[src/rtl/gpio_pattern_seq_pkg.sv]
// Shared definitions for the GPIO pattern sequencer: register offsets,
// CTRL/STATUS bit positions and the sequencer state encoding.
package gpio_pattern_seq_pkg;

    localparam logic [7:0] OFS_CTRL       = 8'h00;
    localparam logic [7:0] OFS_STATUS     = 8'h04;
    localparam logic [7:0] OFS_LEN        = 8'h08;
    localparam logic [7:0] OFS_HOLD       = 8'h0C;
    localparam logic [7:0] OFS_SEQ_DIR    = 8'h10;
    localparam logic [7:0] OFS_TABLE_BASE = 8'h40;

    localparam int CTRL_START  = 0;
    localparam int CTRL_STOP   = 1;

    localparam int STAT_BUSY   = 0;
    localparam int STAT_DONE   = 1;
    localparam int STAT_LOOP   = 2;
    localparam int STAT_IRQ_EN = 3;

    typedef enum logic {
        IDLE = 1'b0,
        PLAY = 1'b1
    } state_t;

    // The bus decodes word addresses (HADDR[7:2]); convert a byte offset to one.
    function automatic logic [5:0] word_of(input logic [7:0] ofs);
        return ofs[7:2];
    endfunction

endpackage

[src/rtl/gpio_pattern_seq_if.sv]
// AHB-Lite signal bundle between the bus fabric (master side) and the
// GPIO pattern sequencer (slave side).
interface gpio_pattern_seq_if;

    logic        HSEL;
    logic [31:0] HADDR;
    logic [1:0]  HTRANS;
    logic [2:0]  HSIZE;
    logic [3:0]  HPROT;
    logic        HWRITE;
    logic [31:0] HWDATA;
    logic        HREADY;
    logic        HREADYOUT;
    logic [31:0] HRDATA;
    logic [1:0]  HRESP;

    modport master (
        output HSEL, HADDR, HTRANS, HSIZE, HPROT, HWRITE, HWDATA, HREADY,
        input  HREADYOUT, HRDATA, HRESP
    );

    modport slave (
        input  HSEL, HADDR, HTRANS, HSIZE, HPROT, HWRITE, HWDATA, HREADY,
        output HREADYOUT, HRDATA, HRESP
    );

endinterface

[src/rtl/gpio_seq_table.sv]
// Pattern table storage: DEPTH x GPIO_WIDTH flops, one write port and two
// independent combinational read ports (bus readback and playback).
module gpio_seq_table #(
    parameter int DEPTH      = 16,
    parameter int GPIO_WIDTH = 16
) (
    input  logic                       clk,
    input  logic                       rst_n,
    input  logic                       we,
    input  logic [$clog2(DEPTH)-1:0]   widx,
    input  logic [GPIO_WIDTH-1:0]      wdata,
    input  logic [$clog2(DEPTH)-1:0]   ridx_bus,
    output logic [GPIO_WIDTH-1:0]      rdata_bus,
    input  logic [$clog2(DEPTH)-1:0]   ridx_play,
    output logic [GPIO_WIDTH-1:0]      rdata_play
);

    logic [GPIO_WIDTH-1:0] mem [DEPTH];

    always_ff @(posedge clk or negedge rst_n) begin
        if (!rst_n) begin
            for (int i = 0; i < DEPTH; i++) begin
                mem[i] <= '0;
            end
        end else if (we) begin
            mem[widx] <= wdata;
        end
    end

    assign rdata_bus  = mem[ridx_bus];
    assign rdata_play = mem[ridx_play];

endmodule

[src/rtl/gpio_pattern_seq.sv]
// AHB-Lite GPIO pattern sequencer: plays a table of output words onto the pads,
// otherwise passes the CPU GPIO bridge through. GPIO_PATTERN_SEQ_IRQ_EN adds SEQ_IRQ.
//
// state | meaning
// IDLE  | CPU_DIR/CPU_WDATA pass straight through to the pads
// PLAY  | SEQ_DIR and TABLE[idx] drive the pads, each entry for HOLD+1 cycles
module gpio_pattern_seq
    import gpio_pattern_seq_pkg::*;
#(
    parameter int GPIO_WIDTH = 16,
    parameter int DEPTH      = 16,
    parameter int HOLD_W     = 16
) (
    input  logic                  HCLK,
    input  logic                  HRESETn,
    gpio_pattern_seq_if.slave     bus,
    input  logic [GPIO_WIDTH-1:0] CPU_DIR,
    input  logic [GPIO_WIDTH-1:0] CPU_WDATA,
    output logic [GPIO_WIDTH-1:0] GPIO_DIR,
    output logic [GPIO_WIDTH-1:0] GPIO_WDATA,
    output logic                  SEQ_BUSY
`ifdef GPIO_PATTERN_SEQ_IRQ_EN
    ,
    output logic                  SEQ_IRQ
`endif
);

    localparam int IDX_W = $clog2(DEPTH);
    localparam int LEN_W = IDX_W + 1;

    state_t state, next_state;

    logic                  wr_q;
    logic [5:0]            addr_q;
    logic [LEN_W-1:0]      len_q;
    logic [HOLD_W-1:0]     hold_q;
    logic [GPIO_WIDTH-1:0] seq_dir_q;
    logic                  loop_q;
    logic                  done_q;
    logic                  irq_en;
    logic [IDX_W-1:0]      idx_q;
    logic [HOLD_W-1:0]     cnt_q;

    logic                  busy;
    logic                  hit_ctrl, hit_status, hit_len, hit_hold, hit_dir, hit_tbl;
    logic [5:0]            tbl_off;
    logic [IDX_W-1:0]      tbl_idx;
    logic                  wr_ctrl, wr_status, cfg_we;
    logic                  start_cmd, stop_cmd, len_ok, go;
    logic [LEN_W-1:0]      len_m1;
    logic                  pass_end, done_set;
    logic [GPIO_WIDTH-1:0] tbl_rdata_bus, tbl_rdata_play;
    logic [31:0]           rdata;
    logic                  unused_bits;

    // Address phase capture; the write commits at the edge ending the data phase.
    always_ff @(posedge HCLK or negedge HRESETn) begin
        if (!HRESETn) begin
            wr_q   <= 1'b0;
            addr_q <= '0;
        end else begin
            wr_q <= bus.HSEL & bus.HTRANS[1] & bus.HREADY & bus.HWRITE;
            if (bus.HSEL && bus.HTRANS[1] && bus.HREADY) begin
                addr_q <= bus.HADDR[7:2];
            end
        end
    end

    assign hit_ctrl   = (addr_q == word_of(OFS_CTRL));
    assign hit_status = (addr_q == word_of(OFS_STATUS));
    assign hit_len    = (addr_q == word_of(OFS_LEN));
    assign hit_hold   = (addr_q == word_of(OFS_HOLD));
    assign hit_dir    = (addr_q == word_of(OFS_SEQ_DIR));
    assign hit_tbl    = (addr_q >= word_of(OFS_TABLE_BASE)) &&
                        (addr_q <  word_of(OFS_TABLE_BASE) + 6'(DEPTH));
    assign tbl_off    = addr_q - word_of(OFS_TABLE_BASE);
    assign tbl_idx    = tbl_off[IDX_W-1:0];

    assign wr_ctrl    = wr_q & hit_ctrl;
    assign wr_status  = wr_q & hit_status;
    assign cfg_we     = wr_q & ~busy;

    // STOP dominates START when both bits are written together.
    assign stop_cmd   = wr_ctrl & bus.HWDATA[CTRL_STOP];
    assign start_cmd  = wr_ctrl & bus.HWDATA[CTRL_START] & ~bus.HWDATA[CTRL_STOP];
    assign len_ok     = (len_q != '0) && (len_q <= LEN_W'(DEPTH));
    assign go         = (state == IDLE) && start_cmd && len_ok;

    assign len_m1     = len_q - LEN_W'(1);
    assign pass_end   = (state == PLAY) && (cnt_q == '0) && (idx_q == len_m1[IDX_W-1:0]);
    assign done_set   = pass_end && !loop_q && !stop_cmd;

    always_ff @(posedge HCLK or negedge HRESETn) begin
        if (!HRESETn) begin
            state <= IDLE;
        end else begin
            state <= next_state;
        end
    end

    always_comb begin
        next_state = state;
        case (state)
            IDLE: if (go) next_state = PLAY;
            PLAY: if (stop_cmd || (pass_end && !loop_q)) next_state = IDLE;
            default: next_state = IDLE;
        endcase
    end

    always_comb begin
        busy       = (state == PLAY);
        GPIO_DIR   = CPU_DIR;
        GPIO_WDATA = CPU_WDATA;
        if (busy) begin
            GPIO_DIR   = seq_dir_q;
            GPIO_WDATA = tbl_rdata_play;
        end
    end

    assign SEQ_BUSY = busy;

    // Hold timer counts down to zero, then the index steps (or wraps at pass end).
    always_ff @(posedge HCLK or negedge HRESETn) begin
        if (!HRESETn) begin
            idx_q <= '0;
            cnt_q <= '0;
        end else if (state == IDLE) begin
            if (go) begin
                idx_q <= '0;
                cnt_q <= hold_q;
            end
        end else if (cnt_q != '0) begin
            cnt_q <= cnt_q - HOLD_W'(1);
        end else begin
            cnt_q <= hold_q;
            idx_q <= pass_end ? '0 : idx_q + IDX_W'(1);
        end
    end

    always_ff @(posedge HCLK or negedge HRESETn) begin
        if (!HRESETn) begin
            len_q     <= '0;
            hold_q    <= '0;
            seq_dir_q <= '0;
            loop_q    <= 1'b0;
            done_q    <= 1'b0;
        end else begin
            if (cfg_we && hit_len)  len_q     <= bus.HWDATA[LEN_W-1:0];
            if (cfg_we && hit_hold) hold_q    <= bus.HWDATA[HOLD_W-1:0];
            if (cfg_we && hit_dir)  seq_dir_q <= bus.HWDATA[GPIO_WIDTH-1:0];
            if (wr_status)          loop_q    <= bus.HWDATA[STAT_LOOP];
            if (done_set) begin
                done_q <= 1'b1;
            end else if (wr_status && bus.HWDATA[STAT_DONE]) begin
                done_q <= 1'b0;
            end
        end
    end

`ifdef GPIO_PATTERN_SEQ_IRQ_EN
    logic irq_en_q;
    logic irq_q;

    always_ff @(posedge HCLK or negedge HRESETn) begin
        if (!HRESETn) begin
            irq_en_q <= 1'b0;
            irq_q    <= 1'b0;
        end else begin
            if (wr_status) irq_en_q <= bus.HWDATA[STAT_IRQ_EN];
            irq_q <= done_q & irq_en_q;
        end
    end

    assign irq_en  = irq_en_q;
    assign SEQ_IRQ = irq_q;
`else
    assign irq_en = 1'b0;
`endif

    gpio_seq_table #(
        .DEPTH      (DEPTH),
        .GPIO_WIDTH (GPIO_WIDTH)
    ) u_table (
        .clk        (HCLK),
        .rst_n      (HRESETn),
        .we         (cfg_we & hit_tbl),
        .widx       (tbl_idx),
        .wdata      (bus.HWDATA[GPIO_WIDTH-1:0]),
        .ridx_bus   (tbl_idx),
        .rdata_bus  (tbl_rdata_bus),
        .ridx_play  (idx_q),
        .rdata_play (tbl_rdata_play)
    );

    always_comb begin
        rdata = '0;
        if (hit_status) begin
            rdata[STAT_BUSY]   = busy;
            rdata[STAT_DONE]   = done_q;
            rdata[STAT_LOOP]   = loop_q;
            rdata[STAT_IRQ_EN] = irq_en;
        end else if (hit_len) begin
            rdata[LEN_W-1:0] = len_q;
        end else if (hit_hold) begin
            rdata[HOLD_W-1:0] = hold_q;
        end else if (hit_dir) begin
            rdata[GPIO_WIDTH-1:0] = seq_dir_q;
        end else if (hit_tbl) begin
            rdata[GPIO_WIDTH-1:0] = tbl_rdata_bus;
        end
    end

    assign bus.HRDATA    = rdata;
    assign bus.HREADYOUT = 1'b1;
    assign bus.HRESP     = 2'b00;

    assign unused_bits = ^{bus.HSIZE, bus.HPROT, bus.HADDR[31:8], bus.HADDR[1:0],
                           bus.HTRANS[0], bus.HWDATA, tbl_off, len_m1};

endmodule
[src/flat_wrapper.sv]
// flat-port wrapper written by rule: the top's interface ports become plain ports
module gpio_pattern_seq_flat import gpio_pattern_seq_pkg::*;
#(
    parameter int GPIO_WIDTH = 16,
    parameter int DEPTH      = 16,
    parameter int HOLD_W     = 16
)
  (HCLK, HRESETn, CPU_DIR, CPU_WDATA, GPIO_DIR, GPIO_WDATA, SEQ_BUSY, bus_HSEL, bus_HADDR, bus_HTRANS, bus_HSIZE, bus_HPROT, bus_HWRITE, bus_HWDATA, bus_HREADY, bus_HREADYOUT, bus_HRDATA, bus_HRESP);
  gpio_pattern_seq_if bus_i ();
  input  logic HCLK;
  input  logic HRESETn;
  input  logic [GPIO_WIDTH-1:0] CPU_DIR;
  input  logic [GPIO_WIDTH-1:0] CPU_WDATA;
  output logic [GPIO_WIDTH-1:0] GPIO_DIR;
  output logic [GPIO_WIDTH-1:0] GPIO_WDATA;
  output logic SEQ_BUSY;
  input wire logic [$bits(bus_i.HSEL)-1:0] bus_HSEL;
  input wire logic [$bits(bus_i.HADDR)-1:0] bus_HADDR;
  input wire logic [$bits(bus_i.HTRANS)-1:0] bus_HTRANS;
  input wire logic [$bits(bus_i.HSIZE)-1:0] bus_HSIZE;
  input wire logic [$bits(bus_i.HPROT)-1:0] bus_HPROT;
  input wire logic [$bits(bus_i.HWRITE)-1:0] bus_HWRITE;
  input wire logic [$bits(bus_i.HWDATA)-1:0] bus_HWDATA;
  input wire logic [$bits(bus_i.HREADY)-1:0] bus_HREADY;
  output wire logic [$bits(bus_i.HREADYOUT)-1:0] bus_HREADYOUT;
  output wire logic [$bits(bus_i.HRDATA)-1:0] bus_HRDATA;
  output wire logic [$bits(bus_i.HRESP)-1:0] bus_HRESP;
  assign bus_i.HSEL = bus_HSEL;
  assign bus_i.HADDR = bus_HADDR;
  assign bus_i.HTRANS = bus_HTRANS;
  assign bus_i.HSIZE = bus_HSIZE;
  assign bus_i.HPROT = bus_HPROT;
  assign bus_i.HWRITE = bus_HWRITE;
  assign bus_i.HWDATA = bus_HWDATA;
  assign bus_i.HREADY = bus_HREADY;
  assign bus_HREADYOUT = bus_i.HREADYOUT;
  assign bus_HRDATA = bus_i.HRDATA;
  assign bus_HRESP = bus_i.HRESP;
  gpio_pattern_seq #(.GPIO_WIDTH(GPIO_WIDTH), .DEPTH(DEPTH), .HOLD_W(HOLD_W)) u_core (.HCLK(HCLK), .HRESETn(HRESETn), .bus(bus_i), .CPU_DIR(CPU_DIR), .CPU_WDATA(CPU_WDATA), .GPIO_DIR(GPIO_DIR), .GPIO_WDATA(GPIO_WDATA), .SEQ_BUSY(SEQ_BUSY));
endmodule
[config.mk]
export PLATFORM = ihp-sg13g2
export DESIGN_NAME = gpio_pattern_seq_flat
export DESIGN_NICKNAME = d
export VERILOG_FILES = /design/src/rtl/gpio_pattern_seq_pkg.sv /design/src/rtl/gpio_pattern_seq_if.sv /design/src/rtl/gpio_seq_table.sv /design/src/rtl/gpio_pattern_seq.sv /design/src/flat_wrapper.sv
export SDC_FILE = /design/constraint.sdc
export NUM_CORES = 1
export LEC_CHECK = 0
export BUFFER_PORTS_ARGS = -buffer_cell sg13g2_buf_2
export CORE_UTILIZATION = 40
export DETAILED_ROUTE_END_ITERATION = 8
export GPL_ROUTABILITY_DRIVEN = 0
export HOLD_SLACK_MARGIN = 0.1
export PLACE_DENSITY = 0.62
export SYNTH_ARGS = -nofsm -noshare
export SYNTH_HDL_FRONTEND = slang
export SYNTH_SLANG_ARGS = --single-unit
[constraint.sdc]
create_clock -name HCLK -period 1.2 [get_ports HCLK]
set_input_delay 0.06 -clock HCLK [delete_from_list [all_inputs] [get_ports HCLK]]
set_output_delay 0.06 -clock HCLK [all_outputs]
set_load 0.02 [all_outputs]
== After elaboration in Yosys (flattened, before gate mapping) ==
Index checks and enable logic that the tools add are counted.

* Bits of input ports: 110
* Register bits after elaboration: 323
* Output and inout bits: 68

* Equality and inequality tests: 6
* Muxes and demuxes: 30
* Order comparisons: 6
* Bitwise operators: 14
* Reduce and logical (&&, ||, !) cells: 25
* $add $sub $neg: 4

{| class="wikitable"
|+ Operator list
! cell !! number
|-
| bitwise mux 256 bit || 1
|-
| 2-to-1 mux 16 bit || 13
|-
| binary-select mux 16 bit (select 4 bit) || 2
|-
| demux 16 bit (select 4 bit) || 1
|-
| 2-to-1 mux 4 bit || 5
|-
| zero test 16 bit || 1
|-
| nonzero test 16 bit || 1
|-
| subtractor 16 x 1 -> 16 bit (second input constant) || 1
|-
| logical AND 1 bit || 15
|-
| equality test 6 x 2 -> 1 bit (second input constant) || 2
|-
| 2-to-1 mux 12 bit || 1
|-
| 2-to-1 mux 11 bit || 1
|-
| bitwise AND 1 bit || 10
|-
| >= comparator 5 bit (second input constant) || 2
|-
| NOT 4 -> 5 bit || 2
|-
| subtractor 4 x 1 -> 4 bit (second input constant) || 2
|-
| equality test 6 x 1 -> 1 bit (second input constant) || 1
|-
| equality test 6 x 3 -> 1 bit (second input constant) || 1
|-
| >= comparator 6 x 5 -> 1 bit (second input constant) || 1
|-
| zero test 6 bit || 1
|-
| < comparator 6 bit (second input constant) || 1
|-
| <= comparator 5 bit (second input constant) || 1
|-
| < comparator 5 x 1 -> 1 bit (second input constant) || 1
|-
| 2-to-1 mux 5 bit || 1
|-
| other kinds (11) || 17
|}

== Logic depth before layout (Yosys ltp) ==
Gate-level depths: netlist (run 1).

* Depth after elaboration: 10
* Mapped depth: 10
* Mapped depth without buffers: 6

== Cells and area by module ==
A second synthesis (run 1) with hierarchy kept.

* Cell total of the unflattened synthesis: 1293
* Area total of the unflattened synthesis: 32142.5 um^2

{| class="wikitable"
|+ Modules (own cells, without submodules)
! module !! instances !! seq. area each (um^2) !! area each (um^2) !! cells an instance
|-
| gpio_seq_table || 1 || 12541.1 || 24736.9 || 876
|-
| gpio_pattern_seq || 1 || 3282.2 || 7405.6 || 417
|}

== Least setup slack after synthesis (run 1) ==
OpenSTA, ideal clock, no wires.

* Path type: reg2out
* Start: reg u_core.addr_q[0]
* End: out bus_HRDATA[7]
* Data required time: 1140 ps
* Arrival: 1325 ps
* Cell stages (with the launch flop): 8
* Slack: -185 ps
* Cell sequence: dfrbpq_1 buf_2 buf_2 buf_1 mux4_1 mux2_1 nand2_1 nand3_1

* Longest elaborated chain between the ends: 10

{| class="wikitable"
|+ Ends and longest elaborated chain
! item !! line !! source
|-
| start, declared || gpio_pattern_seq.sv:34 || <nowiki>logic [5:0] addr_q;</nowiki>
|-
| start signal, assigned || gpio_pattern_seq.sv:64 || <nowiki>addr_q <= bus.HADDR[7:2];</nowiki>
|-
| subtractor 4 x 1 -> 4 bit || gpio_pattern_seq.sv:76 || <nowiki>assign tbl_off = addr_q - word_of(OFS_TABLE_BASE);</nowiki>
|-
| NOT 4 -> 5 bit (not written as such) || gpio_seq_table.sv:30 || <nowiki>assign rdata_bus = mem[ridx_bus];</nowiki>
|-
| binary-select mux 16 bit (select 4 bit) || gpio_seq_table.sv:30 ||
|-
| 2-to-1 mux 16 bit (not written as such) (2 in a row) || gpio_seq_table.sv:30 ||
|-
| 2-to-1 mux 16 bit || gpio_pattern_seq.sv:208 || <nowiki>end else if (hit_tbl) begin</nowiki>
|-
| 2-to-1 mux 16 bit || gpio_pattern_seq.sv:206 || <nowiki>end else if (hit_dir) begin</nowiki>
|-
| 2-to-1 mux 16 bit || gpio_pattern_seq.sv:204 || <nowiki>end else if (hit_hold) begin</nowiki>
|-
| 2-to-1 mux 11 bit || gpio_pattern_seq.sv:202 || <nowiki>end else if (hit_len) begin</nowiki>
|-
| 2-to-1 mux 12 bit * || gpio_pattern_seq.sv:197 || <nowiki>if (hit_status) begin</nowiki>
|-
| end, declared || flat_wrapper.sv:26 || <nowiki>output wire logic [$bits(bus_i.HRDATA)-1:0] bus_HRDATA;</nowiki>
|}

Mark *: on every way between the ends. The rest lies on a longest branch, timed or not. The select of a mux whose other input is x is not followed.

== Worst setup path in the final report (run 1) ==
Same ends and word-level chain as after synthesis.

==> results of run 1 <==
[layout by cell type, fill, tap and decap left out, types with 8 or more instances in the layout]
cell / synthesis / layout
dfrbpq_1: 323 / 311
nor3_1: 9 / 8
nand3_1: 36 / 36
tielo: 1 / 18
nand2_1: 65 / 45
mux4_1: 125 / 125
a21oi_2: 0 / 8
nor2b_1: 10 / 9
buf_4: 40 / 29
buf_16: 1 / 108
buf_8: 4 / 105
nand2b_1: 10 / 8
buf_1: 109 / 196
dlygate4sd3_1: 0 / 22
nor2_1: 35 / 21
buf_2: 30 / 162
inv_1: 19 / 16
nor2_2: 1 / 15
dfrbpq_2: 0 / 12
nor4_2: 4 / 9
nand2_2: 0 / 20
mux2_1: 382 / 380
o21ai_1: 45 / 45
a22oi_1: 36 / 36
[through the flow]
step	setup WS, ns	area, sq um	hold slack [ns]
after floorplan	-0.04804	33110	0.1439
after global placement	-0.3333	35960	0.2179
after detailed placement	-0.4626	35970	0.2168
after CTS	-0.3930	41130	0.1010
after global routing	-0.5197	42070	0.1040
final	-0.3752	42070	0.1418
[power by group through the flow]
stage          Combinational, mW  Clock (mW)  Sequential, mW
3_5_place_dp                3.98           0            15.9
4_1_cts                     4.40        10.4            15.8
3_3_place_gp                3.93           0            15.9
5_1_grt                     4.90        10.8            15.9
2_1_floorplan               2.79           0            15.7
6_report                    4.63        10.4            15.8
[flip-flops by register name, summed over array words and instances (netlist names)]
register / flops
u_core.seq_dir_q: 16
u_core.wr_q: 1
u_core.cnt_q: 16
u_core.loop_q: 1
u_core.hold_q: 16
u_core.done_q: 1
u_core.SEQ_BUSY: 1
u_core.idx_q: 4
u_core.addr_q: 6
u_core.u_table.mem: 256
u_core.len_q: 5
[timing repair]
action / 4_1_cts / 5_1_grt
gates resized for setup: 200 / 94
setup endpoints to repair: 358 / 356
setup buffers: 57 / 43
hold endpoints to repair: 83 / 1
hold buffers: 21 / 1
pin swaps: 68 / 57
[final cells by class]
cell class | count | area [sq um] | share of cell area [%]
inverters | 20 | 116.1 | 0.2760
clock buffers | 58 | 2631 | 6.253
tie cells | 19 | 137.9 | 0.3278
multi-input cells | 825 | 14930 | 35.48
flip-flops and latches | 323 | 15850 | 37.66
repair buffers | 564 | 8417 | 20.01
[final timing paths]
check	end	slack (ns)	cells after the start
hold / removal	u_core.u_table.mem[127]$_DFFE_PN0P_	0.14	2
hold reg to reg	u_core.u_table.mem[113]$_DFFE_PN0P_	0.31	2
setup / recovery	bus_HRDATA[7]	-0.38	9
setup reg to reg	u_core.u_table.mem[171]$_DFFE_PN0P_	-0.20	10
min in group HCLK	u_core.wr_q$_DFF_PN0_	0.16	4
max in group asynchronous	u_core.u_table.mem[73]$_DFFE_PN0P_	0.62	4
[layer usage]
metal | GRT usage (%) | vias up
Metal5 | 0 | -
Metal3 | 14.80 | 262
Metal2 | 23.45 | 6180
Metal1 | - | 6281
Metal4 | 0.3000 | 6
[logic make-up (layout without fill, tap and decap cells)]
logic type             count (synthesis)  in the layout
XOR/XNOR                               6              6
multiplexers                         507            507
buffers and inverters                204            642
AO/OA/AOI/OAI                        107            107
AND/OR/NAND/NOR                      205            205
flip-flops                           323            323
other                                  2             19
==> results.md, run 1 <==
* Status: finished with violations
* Failing checks: setup timing
* First-pass GRT wire length at between 100,000 and 150,000 um
* Comb pwr share at about 15%
* 1st-iter DRT viols at about 680
* XOR/XNOR share of the synthesized area at 0.2688%
* Max Cap Viol at 0
* Drt pass-1 iters at 6
* Clk_skew at 0.008458 ns
* Count leader, synth: mux2_1
* H-tree levels at 3
* Simple-gate share of the synthesized area at around 5.6%
* Num tapcells at 0
* Worst EP required at between 1 and 1.5 ns
* Worst Setup Slack, final at -0.3752 ns
* Fmax achieved at between 600 and 700 MHz
* WL Metal4 at between 1500 and 2000 um
* R2R Path Start: u_core.SEQ_BUSY$_DFF_PN0_
* Clock latency on the worst-skew pair at 0.28 ns
* WP buf/inv at 5
* Synth top area share at ~49%
* Final setup viols at 340
* Pleak at 2768 nW
* Pin count of the biggest net entering global routing at 9
* Num rows at between 70 and 80
* Crit-path cells: buf_2 -> buf_8 -> buf_8 -> buf_8 -> mux4_1 -> mux2_1 -> nand2_1 -> nand3_1 -> buf_2
* Routed Antenna Nets at 0
* Synth top cells by count: mux2_1 (382), dfrbpq_1 (323), mux4_1 (125)
* Vert. Die Dim at about 320 um
* FILL cells at roughly 4.0k
* Power, Total at 30.84 mW
* Peak supply drop at 0.01255 V
* GR Overflow Total at 0
* Clock tree buffer depth at 3
* Metal2 wire length at ~40,000 um
* Die span in x at between 300 and 400 um
* Initial core utilization at between 40% and 50%
* Syn Std Cell Area at between 30,000 and 40,000 sq um
* Top Family by Delay on Critical Path: buffers and inverters
* Diode count at 0
* Nets at 1,913
* CP Max Fanout at 7
* Warnings, synthesis at 1
* Final Max Slew Viols at 0
* #FFs+latches synth at around 320
* Compound-cell area share of the yosys netlist at under 10%
* Via count at ~13k
* CTS Root Cell: buf_16
* Crit share post-route at 131.3%
* Max-fanout violation count at 0
* Startpoint types: flop
* Core footprint at between 70,000 and 80,000 sq um
* Final cell count without fillers at about 1.8k
* RSZ-0062 raised after global routing: yes
* Arr. time, crit path at 1.52 ns
* IO Count at 178
* Placed Cells at 1,646
* Metal3 WL at around 33,000 um
* Critical path's most frequent cell: buf_8
* Seq pwr share at about half
* Final HPWL DP at between 50,000 and 60,000 um
* Sw Share at ~18%
* Input/output buffers at 108
* Fin util at a little over half
* Largest family of logic cells by synthesized area: multiplexers
* Synthesized area per cell at roughly 24 sq um
* Crit-path max cell delay at between 0.2 and 0.25 ns
* Clk pwr share at about a third
* Final setup TNS at -40.33 ns
* Antenna violations before repair at 0
* Total wire length at about 75,000 um
* Synthesized instance count at about 1.4k
* Worst slew pin tran at around 0.29 ns
* Area added between synthesis and finish at 29.84%
* Synth top area cells: dfrbpq_1 (49%), mux2_1 (21%), mux4_1 (15%)
* Crit. Startpoint: u_core.addr_q[0]$_DFFE_PN0P_
* Seq/Total Area, Yosys at about half
* Slew headroom at approximately nine tenths
* Die area at approximately 100,000 sq um
* Ys flop type: dfrbpq_1
* Mux cell area share after synthesis at a little over a third
* CTS Buf Count at 50
* Tot GR Track Use at roughly a tenth
* Crit Path Category: reg2out
* Fraction of layout cells with a size suffix above 1 at 26.87%
* P_sw at about 5.6 mW
* Power Internal at about 25 mW
* CTS tree: done
* CP Capture Type: output port
* Largest area contributor in the synthesized netlist: dfrbpq_1
* Clk sinks at roughly 320
* CP max stage cell: mux4_1
* Routed len/inst at ~41 um
* Highest routed layer: Metal5
* Vias in the first global route at roughly 14k
* DRC Markers at 0
* Final Hold Fails at 0
* Hold Path Class: in2async
* Clock Pin Slew Worst Setup and Hold Paths at 0.03 ns
* Power Density at between 700 and 800 nW/um^2
* Netlist cell types at 38
* Drt via density at about 7.0
* Final Critical Period at between 1.5 and 2 ns
(Power assumes the default switching activity.)
==> inputs of run 2 (changes only) <==
--- a/config.mk
+++ b/config.mk
@@ -5,12 +5,12 @@
 export SDC_FILE = /design/constraint.sdc
 export NUM_CORES = 1
 export LEC_CHECK = 0
-export BUFFER_PORTS_ARGS = -buffer_cell sg13g2_buf_2
-export CORE_UTILIZATION = 40
+export BUFFER_PORTS_ARGS = -buffer_cell sg13g2_buf_4
+export CORE_UTILIZATION = 35
 export DETAILED_ROUTE_END_ITERATION = 8
 export GPL_ROUTABILITY_DRIVEN = 0
 export HOLD_SLACK_MARGIN = 0.1
-export PLACE_DENSITY = 0.62
+export PLACE_DENSITY = 0.55
 export SYNTH_ARGS = -nofsm -noshare
 export SYNTH_HDL_FRONTEND = slang
 export SYNTH_SLANG_ARGS = --single-unit
==> results.md, run 2 (synthesis results as in run 1) <==
* Largest Register: u_core.u_table.mem
* Clk sinks at 323 (unchanged)
* Highest routed layer: Metal5
* Crit share post-route at 130.6% (-0.63 points)
* Multi-input gate area at 14,890 sq um (-0.21%)
* Status: finished with violations
* RSZ-0062 raised after global routing: yes
* Core footprint at 91,880 sq um (+16%)
* Reg area at 15,850 sq um (unchanged)
* Antenna violations before repair at 0 (unchanged)
* FILL cells at 4,991 (+25%)
* CTS Buf Count at 50 (unchanged)
* Worst EP required at 1.36 ns (+0.22 ns)
* Drt pass-1 iters at 4 (-2)
* Most common cell after layout, fill and taps aside: mux2_1
* H-tree levels at 3 (unchanged)
* Die area at 115,100 sq um (+13%)
* Fmax achieved at 637.9 MHz (+0.48%)
* Final setup TNS at -57.12 ns (-16.79 ns)
* IO Count at 178 (unchanged)
* Max-fanout violation count at 0 (unchanged)
* Routed Antenna Nets at 0 (unchanged)
* CTS tree: done
* Clock latency on the worst-skew pair at 0.28 ns (about the same)
* Hold Path Class: in2reg
* Initial core utilization at 35.27% (-5.5 points)
* Total wire length at 78,190 um (+4.7%)
* Startpoint types: flop
* Worst Setup Slack, final at -0.3676 ns (+0.007508 ns)
* Final Hold Fails at 0 (unchanged)
* DRC Markers at 0 (unchanged)
* CP Max Fanout at 6 (-1)
* CTS Root Cell: buf_16
* Num tapcells at 0 (unchanged)
* Hold slack at 0.1513 ns (+0.009511 ns)
* Power Density at 725.1 nW/um^2 (-1.1%)
* Peak supply drop at 0.008827 V (-30%)
* Worst slew pin tran at 0.2548 ns (-0.03056 ns)
* Placed Cells at 1,667 (+1.3%)
* Slew headroom at 89.84% (+1.2 points)
* Arr. time, crit path at 1.73 ns (+0.21 ns)
* Clock Pin Slew Worst Setup and Hold Paths at 0.03 ns (about the same)
* Vias in the first global route at 13.65k (-0.051%)
* Clock tree buffer depth at 3 (unchanged)
* Drt via density at 6.891 (-2.1%)
* Failing checks: setup timing
* Nets at 1,925 (+0.63%)
* Die span in x at 339.3 um (+6.1%)
* Final Max Slew Viols at 0 (unchanged)
* Most frequent cells in the layout: mux2_1 (378), dfrbpq_1 (311), buf_1 (204)
* R2R Path Start: u_core.addr_q[0]$_DFFE_PN0P_
* Final HPWL DP at 60,080 um (+6.9%)
* Input/output buffers at 108 (unchanged)
* CP Capture Type: flop
* GR Overflow Total at 0 (unchanged)
* Tot GR Track Use at 8.668% (-0.76 points)
* Routed len/inst at 42.94 um (+4.0%)
* DP Area at 37,020 sq um (+2.9%)
* Area added between synthesis and finish at 32.00%
* Crit Path Category: reg2reg
* Via count at 12.55k (-1.4%)
* Fraction of layout cells with a size suffix above 1 at 26.74% (-0.12 points)
* Crit. Startpoint: u_core.addr_q[0]$_DFFE_PN0P_
* Max Cap Viol at 0 (unchanged)
* 1st-iter DRT viols at 633 (-7.5%)
* Worst hold start: bus_HWDATA[1]
* First-pass GRT wire length at 112,900 um (+2.4%)
* Vert. Die Dim at 339.3 um (+6.1%)
* FF-to-FF setup slack at -0.37 ns (-0.17 ns)
* Final cell count without fillers at 1,821 (+0.66%)
* Pin count of the biggest net entering global routing at 9 (unchanged)
* Metal3 WL at 34,910 um (+6.7%)
* Metal2 wire length at 41,860 um (+4.6%)
* Clk_skew at 0.006036 ns (-0.002422 ns)
* Max reg flops at 256 (unchanged)
* WL Metal4 at 1415 um (-28%)
* Final setup viols at 344 (+1.2%)
* Pleak at 3503 nW (+27%)
* Final Instance Area at 42,770 sq um (+1.7%)
* Diode count at 0 (unchanged)
* Final Critical Period at 1.568 ns (-0.007508 ns)
* Num rows at 80 (+8.1%)
[run 2: cell types whose count changed in the layout (fill, tap and decap cells not counted), moves of 4 or more]
cell / previous run / this run
buf_4: 29 / 122
buf_2: 162 / 64
buf_1: 196 / 204
nand2_2: 20 / 16
nand2_1: 45 / 49
buf_8: 105 / 114
[run 2: worst paths after layout]
check | depth (start not counted) | endpoint
worst max-delay path | 13 | u_core.u_table.mem[23]$_DFFE_PN0P_
worst min-delay path | 4 | u_core.hold_q[1]$_DFFE_PN0P_
min in group asynchronous | 2 | u_core.u_table.mem[195]$_DFFE_PN0P_
max in group asynchronous | 5 | u_core.u_table.mem[139]$_DFFE_PN0P_
worst max register to register | 13 | u_core.u_table.mem[23]$_DFFE_PN0P_
worst min register to register | 2 | u_core.u_table.mem[177]$_DFFE_PN0P_
[run 2: layout make-up]
class,count,area share (%)
multi-input combinational,825,34.82
timing repair buffer,576,21.39
clock buffer,58,6.151
sequential,323,37.05
inverter,20,0.2673
tie,19,0.3224
[run 2: worst max-delay path: stages, from the launching register on]
cell and delay, ns:
dfrbpq_2 0.24, buf_8 0.11, buf_1 0.09, buf_8 0.08, nand2b_2 0.11, buf_1 0.07, buf_1 0.06, buf_2 0.08
buf_8 0.08, buf_1 0.07, nor2_2 0.10, buf_8 0.11, buf_8 0.08, mux2_1 0.16
[run 2: stage by stage]
step	total power [mW]	utilization [%]	setup WS, ns
2_1_floorplan	18.51	-	-0.04804
3_3_place_gp	20.04	40.30	-0.2168
3_5_place_dp	20.09	40.30	-0.2017
4_1_cts	30.90	45.28	-0.4034
5_1_grt	31.81	46.55	-0.4718
6_report	31.01	46.55	-0.3676
[run 2: metal layers]
metal,track usage [%],up-vias
Metal1,-,6281
Metal4,0.1574,2
Metal3,14.05,190
Metal5,0,-
Metal2,21.13,6075
[run 2: power breakdown]
part / switching (mW) / internal [mW]
clock network: 3.45 / 7.02
registers: 0.448 / 15.4
logic: 1.82 / 2.88
total: 5.72 / 25.3
[run 2: what timing repair did]
item	in CTS	in global routing
gates resized for setup	154	97
pin swaps	59	36
endpoints found under the setup margin	356	359
setup buffers	46	36
endpoints found under the hold margin	110	0
hold buffers	22	0
